[src/rtl/relock_pkg.sv]
// Shared state encoding for the relock detector and the LED indicator stage.
package relock_pkg;

    typedef enum logic [1:0] {
        StIdle    = 2'd0,
        StLocked  = 2'd1,
        StSearch  = 2'd2,
        StCapture = 2'd3
    } relock_state_e;

    localparam logic [1:0] IdleCode    = 2'd0;
    localparam logic [1:0] LockedCode  = 2'd1;
    localparam logic [1:0] SearchCode  = 2'd2;
    localparam logic [1:0] CaptureCode = 2'd3;

endpackage

[src/rtl/relock_ramp.sv]
// Triangle sweep generator: steps by `step` toward the active limit, clamps and reverses there.
module relock_ramp #(
    parameter int unsigned W = 16
) (
    input  logic         clk_in,
    input  logic         rst_n,
    input  logic         run,
    input  logic         hold,
    input  logic [W-1:0] step,
    input  logic [W-1:0] ramp_min,
    input  logic [W-1:0] ramp_max,
    output logic [W-1:0] ramp
);

    // Two guard bits so a full-scale unsigned step added to any signed value cannot overflow.
    localparam int unsigned SW = W + 2;

    logic [W-1:0]         ramp_q, ramp_d;
    logic                 down_q, down_d;
    logic signed [SW-1:0] cur, stp, mn, mx, sum;

    assign cur = {{2{ramp_q[W-1]}}, ramp_q};
    assign stp = {2'b00, step};
    assign mn  = {{2{ramp_min[W-1]}}, ramp_min};
    assign mx  = {{2{ramp_max[W-1]}}, ramp_max};
    assign sum = down_q ? (cur - stp) : (cur + stp);

    always_comb begin
        ramp_d = ramp_q;
        down_d = down_q;
        if (run && !hold) begin
            if (mn >= mx) begin
                ramp_d = ramp_min;
            end else if (sum >= mx) begin
                ramp_d = ramp_max;
                down_d = 1'b1;
            end else if (sum <= mn) begin
                ramp_d = ramp_min;
                down_d = 1'b0;
            end else begin
                ramp_d = sum[W-1:0];
            end
        end
    end

    always_ff @(posedge clk_in or negedge rst_n) begin
        if (!rst_n) begin
            ramp_q <= '0;
            down_q <= 1'b0;
        end else begin
            ramp_q <= ramp_d;
            down_q <= down_d;
        end
    end

    assign ramp = ramp_q;

endmodule

[src/rtl/relock_detector.sv]
// Lock-loss detector: hysteresis compare with debounce, sweeps the actuator offset while unlocked.
module relock_detector
    import relock_pkg::*;
#(
    parameter int unsigned W     = 16,
    parameter int unsigned CNT_W = 24
) (
    input  logic             clk_in,
    input  logic             rst_n,
    input  logic             enable,
    input  logic [W-1:0]     sig_in,
    input  logic [W-1:0]     thr_lo,
    input  logic [W-1:0]     thr_hi,
    input  logic [CNT_W-1:0] t_unlock,
    input  logic [CNT_W-1:0] t_lock,
    input  logic [W-1:0]     ramp_step,
    input  logic [W-1:0]     ramp_min,
    input  logic [W-1:0]     ramp_max,
    output logic             relock_on,
    output logic [W-1:0]     ramp_out,
    output logic [1:0]       state_out
);

    relock_state_e    state_q, state_d;
    logic [CNT_W-1:0] lo_q, lo_d, hi_q, hi_d;
    logic             relock_q, relock_d;

    logic             sig_low, sig_high;
    logic [CNT_W-1:0] t_unlock_eff, t_lock_eff, lo_inc, hi_inc;
    logic             unlock_hit, lock_hit, lock_on_entry;

    assign sig_low  = $signed(sig_in) < $signed(thr_lo);
    assign sig_high = $signed(sig_in) > $signed(thr_hi);

    assign t_unlock_eff = (t_unlock == '0) ? CNT_W'(1) : t_unlock;
    assign t_lock_eff   = (t_lock == '0) ? CNT_W'(1) : t_lock;

    // Saturating increments; the compare uses one extra bit so lo_q+1 never wraps.
    assign lo_inc = (&lo_q) ? lo_q : lo_q + CNT_W'(1);
    assign hi_inc = (&hi_q) ? hi_q : hi_q + CNT_W'(1);
    assign unlock_hit    = ({1'b0, lo_q} + (CNT_W + 1)'(1)) >= {1'b0, t_unlock_eff};
    assign lock_hit      = ({1'b0, hi_q} + (CNT_W + 1)'(1)) >= {1'b0, t_lock_eff};
    // The sample that leaves SEARCH is the first high sample, so t_lock<=1 locks immediately.
    assign lock_on_entry = (t_lock_eff == CNT_W'(1));

    always_comb begin
        state_d = state_q;
        lo_d    = lo_q;
        hi_d    = hi_q;
        if (!enable) begin
            state_d = StIdle;
            lo_d    = '0;
            hi_d    = '0;
        end else begin
            case (state_q)
                StIdle: begin
                    state_d = StLocked;
                    lo_d    = '0;
                    hi_d    = '0;
                end
                StLocked: begin
                    hi_d = '0;
                    if (sig_low) begin
                        if (unlock_hit) begin
                            state_d = StSearch;
                            lo_d    = '0;
                        end else begin
                            lo_d = lo_inc;
                        end
                    end else begin
                        lo_d = '0;
                    end
                end
                StSearch: begin
                    lo_d = '0;
                    hi_d = '0;
                    if (sig_high) begin
                        if (lock_on_entry) begin
                            state_d = StLocked;
                        end else begin
                            state_d = StCapture;
                            hi_d    = CNT_W'(1);
                        end
                    end
                end
                StCapture: begin
                    lo_d = '0;
                    if (sig_high) begin
                        if (lock_hit) begin
                            state_d = StLocked;
                            hi_d    = '0;
                        end else begin
                            hi_d = hi_inc;
                        end
                    end else begin
                        state_d = StSearch;
                        hi_d    = '0;
                    end
                end
                default: begin
                    state_d = StIdle;
                    lo_d    = '0;
                    hi_d    = '0;
                end
            endcase
        end
    end

    assign relock_d = (state_d == StSearch) || (state_d == StCapture);

    always_ff @(posedge clk_in or negedge rst_n) begin
        if (!rst_n) begin
            state_q  <= StIdle;
            lo_q     <= '0;
            hi_q     <= '0;
            relock_q <= 1'b0;
        end else begin
            state_q  <= state_d;
            lo_q     <= lo_d;
            hi_q     <= hi_d;
            relock_q <= relock_d;
        end
    end

    relock_ramp #(
        .W(W)
    ) u_ramp (
        .clk_in   (clk_in),
        .rst_n    (rst_n),
        .run      (enable && (state_q == StSearch)),
        .hold     (sig_high),
        .step     (ramp_step),
        .ramp_min (ramp_min),
        .ramp_max (ramp_max),
        .ramp     (ramp_out)
    );

    assign relock_on = relock_q;
    assign state_out = state_q;

endmodule

[config.mk]
export PLATFORM = asap7
export DESIGN_NAME = relock_detector
export DESIGN_NICKNAME = d
export VERILOG_FILES = /design/src/rtl/relock_pkg.sv /design/src/rtl/relock_ramp.sv /design/src/rtl/relock_detector.sv
export SDC_FILE = /design/constraint.sdc
export NUM_CORES = 1
export LEC_CHECK = 0
export ABC_CLOCK_PERIOD_IN_PS = 1040
export BUFFER_PORTS_ARGS = -buffer_cell BUFx2_ASAP7_75t_R
export CAP_MARGIN = 15
export CORE_MARGIN = 1.2
export CORE_UTILIZATION = 35
export CORNER = TC
export CTS_CLUSTER_DIAMETER = 50
export CTS_CLUSTER_SIZE = 28
export DETAILED_ROUTE_END_ITERATION = 12
export GPL_ROUTABILITY_DRIVEN = 0
export GPL_TIMING_DRIVEN = 0
export SLEW_MARGIN = 20
export SYNTH_ARGS = -nofsm -noshare
export SYNTH_HDL_FRONTEND = slang
export SYNTH_SLANG_ARGS = --single-unit
[constraint.sdc]
# times in ps, capacitances in fF
create_clock -name clk_in -period 1040 [get_ports clk_in]
set_input_delay 104 -clock clk_in [delete_from_list [all_inputs] [get_ports clk_in]]
set_output_delay 104 -clock clk_in [all_outputs]
set_load 2 [all_outputs]
==> flow_results.org, run 1 <==
** Synth
- By instance count, the leading cell after synthesis is INVx1_ASAP7_75t_R.
- The synthesized netlist occupies a cell area of 133 um2.
- Ranked by instance count, the synthesized netlist is headed by INVx1_ASAP7_75t_R, AND2x2_ASAP7_75t_R, XNOR2x2_ASAP7_75t_R.
- The average instance in the mapped netlist occupies 0.122 um2.
- Flip-flop cell with the highest count after synthesis :: DFFASRHQNx1_ASAP7_75t_R
- Number of storage elements in the synthesis netlist :: 67
- Portion of the post-synthesis area used by sequential elements :: 0.190
- Share of the synthesized area in the top cell type :: 0.190
- The cell count after synthesis came out at 1,097.
- By area the synthesized netlist is led by DFFASRHQNx1_ASAP7_75t_R, XNOR2x2_ASAP7_75t_R, AND2x2_ASAP7_75t_R, INVx1_ASAP7_75t_R, OA21x2_ASAP7_75t_R.
- Synth area leader :: DFFASRHQNx1_ASAP7_75t_R
- Post-synth ARST share :: 1.00
- The number of different library cells used by synthesis comes to 44.
- For this run, the number of Yosys warnings is 1.

** Clock network
- Setup repair bufs after CTS :: 0
- The number of gates resized after CTS was 0.
- CTS Buf Count :: 9
- CTS tree :: done
- The tree built by TritonCTS fans out to 67 sinks.
- The H-tree generated during clock tree synthesis spans 3 levels.
- Hold-fix buffers, CTS :: 0
- For the worst-skew pair, the clock arrives at the later sink with an insertion delay of 69 ps.
- Counting along the longest clock path gives a buffer depth of 2.
- CTS placed an instance of BUFx4_ASAP7_75t_R at the clock tree root.
- Clock slew at reported path FFs :: 26 ps

** STA
- For the pin with the worst max-slew slack, the measured transition is 124 ps.
- Final hold analysis gives a worst-case slack of 34.1 ps.
- After layout, the worst setup slack is 146 ps.
- Normalized max-slew margin :: 0.614
- Max-slew violations :: 0
- Final sum of negative setup slack :: 0 ps
- Final Hold Fails :: 0
- Setup repair after global routing left no endpoint under its margin.
- In the finished design, the share of the clock period the worst path needs comes to 0.860.
- Max Clock Freq :: 1.12 GHz
- Worst setup skew after layout :: 6.88 ps
- Min Clock Period, post-route :: 894 ps
- Setup-violating endpoint count in the final report :: 0

** Final layout
- Final Core Density :: 0.414
- Filler cell count in the final layout :: 2,024
- Layout overhead on the synthesized area :: 15.7%
- Final design instance area without fill :: 154 um2
- Nets :: 1,477
- Number of standard cells in the layout, taps in and fillers out :: 1,475
- Of the cells placed in the final design, the portion with a size suffix greater than 1 is 0.452.
- The repair_antennas step left the layout with diodes totalling 0.

** Power
- Design Power :: 0.197 mW
- In this run the static leakage power is 124 nW.
- Total power density per cell area :: 1280 nW/um2
- IR analysis of the VDD net gives a maximum drop of 0.000630 V.

** Run
- MaxCap Viol Count :: 0

** Global routing
- The number of global-route vias before repair is 10,200.
- Wire length of the first global-routing pass :: 5280 um
- For this run, global-route usage on M4 was measured as 0.0356.
- The total overflow left after global routing is 0.
- M3 demand-to-capacity share in global routing :: 0.170
- Global-route layer with the greatest usage :: M2
- Pin count of the biggest net entering global routing :: 30
- Global routing M2 resource utilization :: 0.189
- Total GRT Usage :: 0.0853

** Placed design
- Total half-perimeter wirelength after legalization and detailed placement :: 2840 um
- Total cell area at the placement stage :: 152 um2
- Post-place setup slack :: 104 ps
- In this run, placement finished with an instance count of 1,459.
- Input and output buffers added on the ports amount to 152.

** Detailed routing
- Wirelength, routed :: 3420 um
- After detailed routing, the number of remaining DRC violations is 0.
- In this run the remaining antenna-violating nets after routing total 0.
- Vias per cell :: 7.47
- WL/cell :: 2.32 um
- Detailed Route Iter0 Violations :: 202
- Number of detailed-route iterations in the first pass :: 4
- The detailed router placed 11,000 vias in this run.

** Worst setup path
- At the worst endpoint, the required time is 1087 ps.
- Along the worst path, the maximum fanout reaches 10.
- Element type at the critical path start :: register
- STA classifies the critical path endpoint as a register.
- For the worst setup path, the data arrival time is 941 ps.
- The critical path in this run is classified as register to register.

** Floorplanning
- After floorplanning, the core was sized to cover 373 um2.
- During I/O placement, the number of pins put on the boundary was 166.
- Starting Density :: 0.358
- Cell row count :: 71
- Measured along the y axis, the die boundary spans 21.9 um.
- Chip Width :: 21.9 um
- Area of the die :: 481 um2

** Min path
- HP Class :: primary input to async pin

** Outcome
- The flow ran to the end, and the final reports show no timing, DRC or antenna violations.
cell families (layout without fill, tap and decap cells):
group	after synthesis	count (layout)	synth area share
flip-flops	67	67	0.190
adder cells (fa/ha/maj)	42	42	0.0424
buffers and inverters	174	344	0.0696
XOR/XNOR	108	108	0.130
AO/OA/AOI/OAI	306	306	0.289
AND/OR/NAND/NOR	399	399	0.278
other	1	67	0.000328
power by group:
group / internal [mW] / switching, mW
Combinational: 0.0449 / 0.0482
Clock: 0.0257 / 0.0343
Sequential: 0.0436 / 0.000247
cell usage in the layout, fill, tap and decap left out, types with 11 or more instances in the layout:
cell,Yosys,layout
MAJx2_ASAP7_75t_R,40,40
AO221x1_ASAP7_75t_R,19,19
AOI21x1_ASAP7_75t_R,21,21
AND2x2_ASAP7_75t_R,94,94
OAI21x1_ASAP7_75t_R,36,36
DFFASRHQNx1_ASAP7_75t_R,67,67
OR3x1_ASAP7_75t_R,51,51
NOR2x1_ASAP7_75t_R,33,33
AND4x1_ASAP7_75t_R,11,11
TIEHIx1_ASAP7_75t_R,1,67
BUFx2_ASAP7_75t_R,27,178
NAND2x1_ASAP7_75t_R,60,60
XOR2x2_ASAP7_75t_R,33,33
OA21x2_ASAP7_75t_R,55,55
AO21x1_ASAP7_75t_R,63,63
AO22x1_ASAP7_75t_R,15,15
OR4x1_ASAP7_75t_R,34,34
OR2x2_ASAP7_75t_R,34,34
OR5x1_ASAP7_75t_R,16,16
OA222x2_ASAP7_75t_R,12,12
OA211x2_ASAP7_75t_R,19,19
INVx1_ASAP7_75t_R,134,134
AND3x1_ASAP7_75t_R,47,47
XNOR2x2_ASAP7_75t_R,69,69
sequential cells by signal, summed over array words and instances (netlist names):
register / cells
hi_q: 24
lo_q: 24
relock_on: 1
state_out: 1
u_ramp.down_q: 1
u_ramp.ramp: 16
path summary, 6_finish.rpt:
path                                 from               to  slack (ps)  depth (start not counted)
min reg2reg                u_ramp.ramp[1]   u_ramp.ramp[1]          71                          2
min in group clk_in                enable     state_out[0]          71                          2
max reg2reg                 u_ramp.down_q  u_ramp.ramp[10]         146                         22
max                         u_ramp.down_q  u_ramp.ramp[10]         146                         22
min                                 rst_n  u_ramp.ramp[11]          34                          1
max in group asynchronous           rst_n         lo_q[19]         898                          3
routing by layer:
| layer | up-vias | wire length (um) |
|---|---|---|
| M4 | 93 | 334 |
| M1 | 4299 | - |
| M3 | 494 | 1640 |
| M2 | 6122 | 1330 |
| M6 | 0 | 0 |
| M7 | - | 0 |
| M5 | 4 | 113 |
worst max-delay path: stages, from the launching register on:
cell,delay [ps]
DFFASRHQNx1_ASAP7_75t_R,79
AND2x2_ASAP7_75t_R,33
XNOR2x2_ASAP7_75t_R,36
FAx1_ASAP7_75t_R,38
OR4x1_ASAP7_75t_R,49
AND3x1_ASAP7_75t_R,32
AND2x2_ASAP7_75t_R,30
OR5x1_ASAP7_75t_R,58
NAND2x1_ASAP7_75t_R,28
AO31x2_ASAP7_75t_R,28
NOR2x1_ASAP7_75t_R,17
MAJx2_ASAP7_75t_R,31
MAJx2_ASAP7_75t_R,30
FAx1_ASAP7_75t_R,99
INVx1_ASAP7_75t_R,35
AND5x1_ASAP7_75t_R,48
OA21x2_ASAP7_75t_R,28
AND5x1_ASAP7_75t_R,37
OA31x2_ASAP7_75t_R,36
BUFx3_ASAP7_75t_R,31
AND2x2_ASAP7_75t_R,25
OR3x1_ASAP7_75t_R,15
AO21x1_ASAP7_75t_R,23
final cells by class:
| class | count | area [um2] | share of cell area |
|---|---|---|---|
| multi-input cells | 855 | 98.8 | 0.639 |
| flip-flops and latches | 67 | 25.4 | 0.164 |
| repair buffers | 154 | 11.7 | 0.0760 |
| inverters | 134 | 5.86 | 0.0379 |
| well taps | 142 | 4.14 | 0.0268 |
| plain buffers | 40 | 3.43 | 0.0222 |
| tie cells | 67 | 2.93 | 0.0190 |
| clock buffers | 11 | 1.30 | 0.00840 |
| clock inverters | 5 | 0.919 | 0.00595 |
No activity file was read; power rests on OpenSTA's default activity.
==> run 2: changes to the inputs <==
--- a/config.mk
+++ b/config.mk
@@ -5,6 +5,7 @@
 export SDC_FILE = /design/constraint.sdc
 export NUM_CORES = 1
 export LEC_CHECK = 0
+export ABC_AREA = 1
 export ABC_CLOCK_PERIOD_IN_PS = 1040
 export BUFFER_PORTS_ARGS = -buffer_cell BUFx2_ASAP7_75t_R
 export CAP_MARGIN = 15
==> run 2 against run 1 <==
Net effect:
- non-clock buffer count is 3 lower
- final area is 22% higher
- sequential cell count stayed put
- clock power is 26% higher
- sequential share of layout area is 3.0 points lower
- critical path depth is 7 higher
- global-route usage is 0.38 points lower
==> flow_results.org, run 2 <==
** Clock network
- TritonCTS built the clock tree.
- The hold-fix buffer count after cts came to 0 (unchanged).
- Clock slew at reported path FFs :: 17 ps (-9 ps)
- The clock latency of the later-clocked register in the worst-skew pair came to 59 ps (-10 ps).
- Setup repair bufs after CTS :: 0 (unchanged)
- The post-cts repair resize count is 0 (unchanged).
- The H-tree depth came to 3 (unchanged).
- Number of sinks driven by the clock tree :: 67 (unchanged)
- CTS Buf Count :: 9 (unchanged)
- The deepest clock path buffer count was 2 (unchanged).
- Clock root buffer :: BUFx8_ASAP7_75t_R

** Min path
- HP Class :: primary input to async pin

** Detailed routing
- The number of detailed-routing iterations run before antenna repair is 4 (unchanged).
- The number of vias in the routed layout came to 13,100 (+19%).
- Post-route DRC :: 0 (unchanged)
- Final ANT Viol Nets :: 0 (unchanged)
- The per-cell routed wire length was 2.09 um (-9.8%).
- Detailed Route Iter0 Violations :: 214 (+5.9%)
- The mean number of vias per cell came to 6.95 (-6.9%).
- The total wire length after detailed routing is 3940 um (+15%).

** Synth
- Number of warnings issued by yosys :: 1 (unchanged)
- The count of distinct cell types in the synthesized netlist was 47 (+6.8%).
- Synth area leader :: DFFASRHQNx1_ASAP7_75t_R
- The number of standard cells after synthesis was 1,492 (+36%).
- Flip-flop cell with the highest count after synthesis :: DFFASRHQNx1_ASAP7_75t_R
- Ranked by total cell area, the synthesized netlist is headed by DFFASRHQNx1_ASAP7_75t_R, OAI21x1_ASAP7_75t_R, NOR2x1_ASAP7_75t_R, AOI21x1_ASAP7_75t_R, NAND2x1_ASAP7_75t_R.
- The fraction of registers with async set/reset is 1.00 (unchanged).
- The most common cell in the synthesized netlist is INVx1_ASAP7_75t_R.
- Synthesized cell area :: 167 um2 (+25%)
- Synth cell count leaders :: INVx1_ASAP7_75t_R, NOR2x1_ASAP7_75t_R, NAND2x1_ASAP7_75t_R
- Avg Synthesized Cell Area :: 0.112 um2 (-8.2%)
- Number of storage elements in the synthesis netlist :: 67 (unchanged)
- Share of the synthesized area in the top cell type :: 0.152 (-0.0379)
- The sequential area share after synthesis was 0.152 (-0.0379).

** Power
- Peak supply drop :: 0.00119 V (+89%)
- Leakage :: 137 nW (+10%)
- Total power density per cell area :: 2700 nW/um2 (+110%)

** Final layout
- Area occupied by registers :: 25.4 um2 (unchanged)
- The area occupied by multi-input gates is 125 um2 (+27%).
- The number of nets in the final layout came to 1,871 (+27%).
- Ratio of cells with drive above 1 in the final layout :: 0.244 (-0.209)
- The number of non-filler instances in the completed layout was 1,887 (+28%).
- Leading cell types in the layout, fill and taps excluded :: INVx1_ASAP7_75t_R, NOR2x1_ASAP7_75t_R, NAND2x1_ASAP7_75t_R
- The number of antenna repair diodes is 0 (unchanged).
- Filler cell count in the final layout :: 2,490 (+23%)
- Most common library cell in the layout ignoring fill and taps :: INVx1_ASAP7_75t_R
- Layout overhead on the synthesized area :: 13.0%
- Final Core Density :: 0.401 (-0.0138)

** STA
- The final setup skew came to 6.26 ps (-0.613 ps).
- The final number of max-transition violations is 0 (unchanged).
- Min Clock Period, post-route :: 795 ps (-98.5 ps)
- The number of setup violations in the final report was 0 (unchanged).
- Setup repair after global routing left no endpoint under its margin.
- Final Cycle Share :: 0.765 (-0.0947)
- The worst-margin pin slew is 100 ps (-23.2 ps).
- Final sum of negative setup slack :: 0 ps (unchanged)
- Normalized max-slew margin :: 0.686 (+0.0724)
- The number of hold-slack violations in the final timing report is 0 (unchanged).
- Max Clock Freq :: 1.26 GHz (+12%)

** Global routing
- Residual overflow from global routing :: 0 (unchanged)
- The largest net degree at the start of global routing is 34 (+13%).
- The number of global-route vias before repair came to 12,400 (+21%).
- Wire length of the first global-routing pass :: 6140 um (+16%)
- Total GRT Usage :: 0.0816 (-0.00377)

** Worst setup path
- The delay of the slowest cell on the worst path was 62 ps (-37 ps).
- The setup slack on the worst flop-to-flop path is 245 ps (+99 ps).
- The slowest stage of the critical path is the FAx1_ASAP7_75t_R cell.
- Worst EP arrival :: 833 ps (-108 ps)
- The largest driver fanout on the critical path is 10 (unchanged).
- Top cell by count, worst path :: OAI21x1_ASAP7_75t_R
- WS Path Type :: register to register
- Largest delay contributor family on the critical path :: compound AO/OA/AOI/OAI gates
- Element type at the critical path start :: register
- Endpoint type of the worst setup path :: register
- The worst path required time is 1077 ps (-10 ps).
- Critical path buffer and inverter count :: 8 (+6)

** Floorplanning
- The starting density of the core was 0.355 (-0.00365).
- Area of the die :: 587 um2 (+22%)
- The number of cell rows was 80 (+13%).
- Core ar. :: 470 um2 (+26%)
- Die height :: 24.2 um (+10%)
- Chip Width :: 24.2 um (+10%)
- # IOs :: 166 (unchanged)

** Placed design
- The count of buffers from port buffering is 151 (-0.66%).
- The detailed placement HPWL came to 3390 um (+20%).
- Total instance count after detailed placement :: 1,871 (+28%)

** Run
- MaxCap Viol Count :: 0 (unchanged)

** Outcome
- The run finished with clean final reports.
[run 2: report_power, final]
| part | total [mW] | internal, mW | switching (mW) |
|---|---|---|---|
| clock network | 0.0757 | 0.0434 | 0.0322 |
| logic | 0.379 | 0.135 | 0.244 |
| registers | 0.0539 | 0.0498 | 0.00409 |
[run 2: worst paths after layout]
| check | start | to | cells past startpoint |
|---|---|---|---|
| worst max-delay path | u_ramp.down_q | u_ramp.ramp[4] | 29 |
| worst min-delay path | rst_n | hi_q[8] | 1 |
| worst max register to register | u_ramp.down_q | u_ramp.ramp[4] | 29 |
| worst min register to register | hi_q[23] | hi_q[23] | 2 |
| max in group asynchronous | rst_n | lo_q[3] | 3 |
| min in group clk_in | hi_q[23] | hi_q[23] | 2 |
[run 2: cell families after synthesis]
logic type	after synthesis	share of synthesized area
AND/OR/NAND/NOR	577	0.343
AO/OA/AOI/OAI	442	0.309
buffers and inverters	300	0.0963
XOR/XNOR	88	0.0850
flip-flops	67	0.152
adder cells (fa/ha/maj)	17	0.0143
other	1	0.000262
[run 2: routing by layer]
layer,global-route usage,wire [um],vias up
M6,0,0,0
M4,0.0202,303,138
M2,0.189,1550,7166
M5,0.0295,208,2
M7,0,0,-
M1,-,-,5239
M3,0.160,1880,566
[run 2: cell type report]
class / instances / area share
multi-input cells: 1124 / 0.664
flip-flops and latches: 67 / 0.135
repair buffers: 153 / 0.0619
inverters: 262 / 0.0617
well taps: 160 / 0.0248
plain buffers: 38 / 0.0235
tie cells: 67 / 0.0156
clock buffers: 14 / 0.0122
clock inverters: 2 / 0.00101
[run 2: per-stage QoR]
step                cell area [um2]  total power, mW  hold slack (ps)  worst slack, ps
floorplan                       170            0.378             73.6              287
global placement                185            0.431             75.8              203
detailed placement              186            0.434             76.6              204
CTS                             188            0.513             36.7              242
global route                    188            0.534             34.8              196
finish                          188            0.509             40.0              245
==> run 3: changes to the inputs <==
--- a/config.mk
+++ b/config.mk
@@ -6,7 +6,7 @@
 export NUM_CORES = 1
 export LEC_CHECK = 0
 export ABC_AREA = 1
-export ABC_CLOCK_PERIOD_IN_PS = 1040
+export ABC_CLOCK_PERIOD_IN_PS = 730
 export BUFFER_PORTS_ARGS = -buffer_cell BUFx2_ASAP7_75t_R
 export CAP_MARGIN = 15
 export CORE_MARGIN = 1.2
==> constraint.sdc (replaced) <==
# times in ps, capacitances in fF
create_clock -name clk_in -period 730 [get_ports clk_in]
set_input_delay 73 -clock clk_in [delete_from_list [all_inputs] [get_ports clk_in]]
set_output_delay 73 -clock clk_in [all_outputs]
set_load 2 [all_outputs]
==> run 3 against run 2 <==
Net effect:
- setup slack got worse by 220 ps
- count of clock-buffer cells in the layout unchanged
- first-iteration DRC count decreased by 1.9%
- wire length increased by 1.2%
- worst hold slack got worse by 32 ps
- clock skew decreased by 0.20 ps
- sequential cell count unchanged
- critical path depth decreased by 1
- non-clock buffer count increased by 29
- clock power increased by 43%
==> flow_results.org, run 3 (synthesized netlist as in run 2, its figures left out) <==
** Floorplanning
- # IOs :: 166 (unchanged)
- Core ar. :: 470 um2 (unchanged)
- Die height :: 24.2 um (unchanged)
- The floorplan die area came to 587 um2 (unchanged).
- Chip Width :: 24.2 um (unchanged)
- Cell row count :: 80 (unchanged)
- Starting Density :: 0.355 (unchanged)

** Detailed routing
- The number of remaining DRC errors is 0 (unchanged).
- Detailed Route Iter0 Violations :: 210 (-1.9%)
- The per-cell routed wire length came to 2.08 um (-0.36%).
- Number of detailed-route iterations in the first pass :: 4 (unchanged)
- Wirelength, routed :: 3990 um (+1.2%)
- Vias per cell :: 6.93 (-0.28%)
- The post-detailed-route count of antenna-violating nets came to 0 (unchanged).
- Vias after detailed routing :: 13,300 (+1.3%)

** Final layout
- Compared with the post-synthesis result, the final layout area differs by 15.1%.
- The share of final-layout standard cells stronger than drive strength 1 was 0.260 (+0.0165).
- Number of standard cells in the layout, taps in and fillers out :: 1,916 (+1.5%)
- Final Core Density :: 0.408 (+0.00729)
- The number of antenna repair diodes came to 0 (unchanged).
- The library cell used most frequently in the layout, excluding fill and tap cells, is INVx1_ASAP7_75t_R.
- The library cells used most frequently in the layout, excluding fill and tap cells, are INVx1_ASAP7_75t_R, NOR2x1_ASAP7_75t_R, NAND2x1_ASAP7_75t_R.
- The number of filler cells placed in the layout came to 2,490 (unchanged).
- The number of nets in the final layout was 1,900 (+1.5%).

** STA
- The remaining max-slew budget at the tightest pin is 0.685 (-0.000802).
- Setup-violating endpoint count in the final report :: 0 (unchanged)
- Worst setup skew after layout :: 6.07 ps (-0.197 ps)
- The worst hold margin came to 8.47 ps (-31.5 ps).
- The final critical-path required period was 701 ps (-94.3 ps).
- The number of hold-slack violations in the final timing report came to 0 (unchanged).
- The worst-margin pin slew is 101 ps (+0.257 ps).
- Max Clock Freq :: 1.43 GHz (+13%)
- Final Cycle Share :: 0.960 (+0.196)
- The final number of max-transition violations was 0 (unchanged).
- The final sum of negative setup slack came to 0 ps (unchanged).

** Worst setup path
- The setup slack on the worst flop-to-flop path was 29 ps (-216 ps).
- Among the stages of the critical path, the cell type that occurs most often is OAI21x1_ASAP7_75t_R.
- Endpoint of the worst-slack reg-to-reg timing path :: u_ramp.ramp[9]
- Instance count on the critical path :: 28 (-3.4%)
- On the critical path, the stage with the largest delay is an instance of DFFASRHQNx1_ASAP7_75t_R.
- The critical path data arrival time was 738 ps (-94 ps).
- The worst setup path is captured at a register.
- The critical path is of the register to register type.
- Critical path buffer and inverter count :: 8 (unchanged)
- Largest delay contributor family on the critical path :: compound AO/OA/AOI/OAI gates
- Critical Path Max Stage Delay :: 59 ps (-3 ps)
- In this run the critical register-to-register path is launched from u_ramp.down_q.
- Worst-path fanout max :: 10 (unchanged)
- Cell depth of the worst flop-to-flop path :: 28 (-3.4%)
- Element type at the critical path start :: register
- The worst path required time came to 767 ps (-310 ps).

** Power
- Peak supply drop :: 0.00161 V (+35%)
- The net switching power figure came to 0.406 mW (+45%).
- The part of the total power dissipated in sequential elements is 0.102 (-0.004).
- The combinational share of power was 0.755 (+0.010).
- Clk pwr share :: 0.143 (-0.006)
- The leakage power total came to 143 nW (+4.2%).
- The cell internal power dissipation is 0.346 mW (+51%).
- The total design power came to 0.752 mW (+48%).
- The power density relative to cell area came to 3920 nW/um2 (+45%).
- Fraction of power spent switching nets :: 0.540 (-0.0105)

** Clock network
- Hold-fix buffers, CTS :: 0 (unchanged)
- Worst-Skew Late Latency :: 60 ps (about the same)
- H-Tree Depth :: 3 (unchanged)
- The CTS sink count is 67 (unchanged).
- CTS tree :: done
- Clock tree synthesis selected as its root buffer the cell BUFx8_ASAP7_75t_R.
- Clock slew at reported path FFs :: 17 ps (about the same)
- The clock buffer count from CTS is 9 (unchanged).
- The deepest clock path buffer count is 2 (unchanged).

** Global routing
- Global-route layer with the greatest usage :: M2
- Wire length of the first global-routing pass :: 6190 um (+0.80%)
- The M3 capacity usage during global routing was 0.162 (+0.00171).
- The global-route track usage on M2 was 0.189 (+0.000362).
- Pin count of the biggest net entering global routing :: 34 (unchanged)
- Global Route M4 Usage :: 0.0208 (+0.000655)
- Vias in the first global route :: 12,500 (+0.79%)
- The global router's overall resource usage came to 0.0822 (+0.000578).
- The remaining global-route overflow came to 0 (unchanged).

** Placed design
- Total half-perimeter wirelength after legalization and detailed placement :: 3390 um (unchanged)
- Quantity of I/O buffers inserted on ports :: 151 (unchanged)
- The cell total after placement came to 1,871 (unchanged).

** Min path
- HP Class :: primary input to async pin

** Outcome
- The flow ran to the end, and the final reports show no timing, DRC or antenna violations.

** Run
- The reported max-cap violation count was 0 (unchanged).
-- run 3: cell types whose count changed in the layout (fill, tap and decap cells not counted), sizes merged --
cell	before	now
BUF	205	234
-- run 3: worst reg2reg max path, delay by kind of cell (launching register included) --
kind            cells  stage delay, ps
buf+inv             8             165
fa+ha+maj           1              46
compound gates     12             239
flops               1              59
simple gates        7             172
-- run 3: area by class of cell --
| cell class | count | area, um2 | area share |
|---|---|---|---|
| Timing Repair Buffer | 182 | 14.6 | 0.0763 |
| Multi-Input combinational cell | 1124 | 126 | 0.654 |
| Tie cell | 67 | 2.93 | 0.0153 |
| Clock buffer | 14 | 2.30 | 0.0120 |
| Inverter | 262 | 11.7 | 0.0609 |
| Clock inverter | 2 | 0.190 | 0.000988 |
| Tap cell | 160 | 4.67 | 0.0243 |
| Sequential cell | 67 | 25.4 | 0.132 |
| Buffer | 38 | 4.46 | 0.0233 |
-- run 3: metrics by stage --
stage	area (um2)	setup slack [ps]
floorplan	170	7.82
global placement	185	-75.8
detailed placement	186	-74.6
CTS	190	7.23
global route	192	-0.323
finish	192	28.9
-- run 3: timing repair --
item / in CTS / in global routing
resized for setup: 3 / 10
gates cloned: 0 / 1
setup buffers: 14 / 14
pin swaps: 8 / 9
setup endpoints to repair: 17 / 17
hold endpoints to repair: 0 / 0
-- run 3: how the worst max path moves through the flow --
| stage | slack, ps | endpoint | start |
|---|---|---|---|
| 6_report | 29 | u_ramp.ramp[9] | u_ramp.down_q |
| 5_1_grt | -0.3 | u_ramp.ramp[11] | u_ramp.down_q |
| 4_1_cts | 7 | u_ramp.ramp[14] | u_ramp.down_q |
| 3_5_place_dp | -75 | u_ramp.ramp[14] | ramp_step[0] |
| 3_3_place_gp | -76 | u_ramp.ramp[14] | ramp_step[0] |
| 2_1_floorplan | 8 | u_ramp.ramp[14] | ramp_step[6] |
-- run 3: per-layer routing --
layer,share of wire,wire [um]
M5,0.054,214
M7,0,0
M2,0.39,1540
M6,0,0
M3,0.48,1910
M4,0.081,324
-- run 3: power groups by stage --
| stage | Combinational [mW] | Sequential (mW) | Clock, mW |
|---|---|---|---|
| 2_1_floorplan | 0.460 | 0.0778 | 0 |
| 3_3_place_gp | 0.535 | 0.0784 | 0 |
| 3_5_place_dp | 0.540 | 0.0785 | 0 |
| 4_1_cts | 0.556 | 0.0768 | 0.111 |
| 5_1_grt | 0.596 | 0.0771 | 0.115 |
| 6_report | 0.568 | 0.0767 | 0.108 |
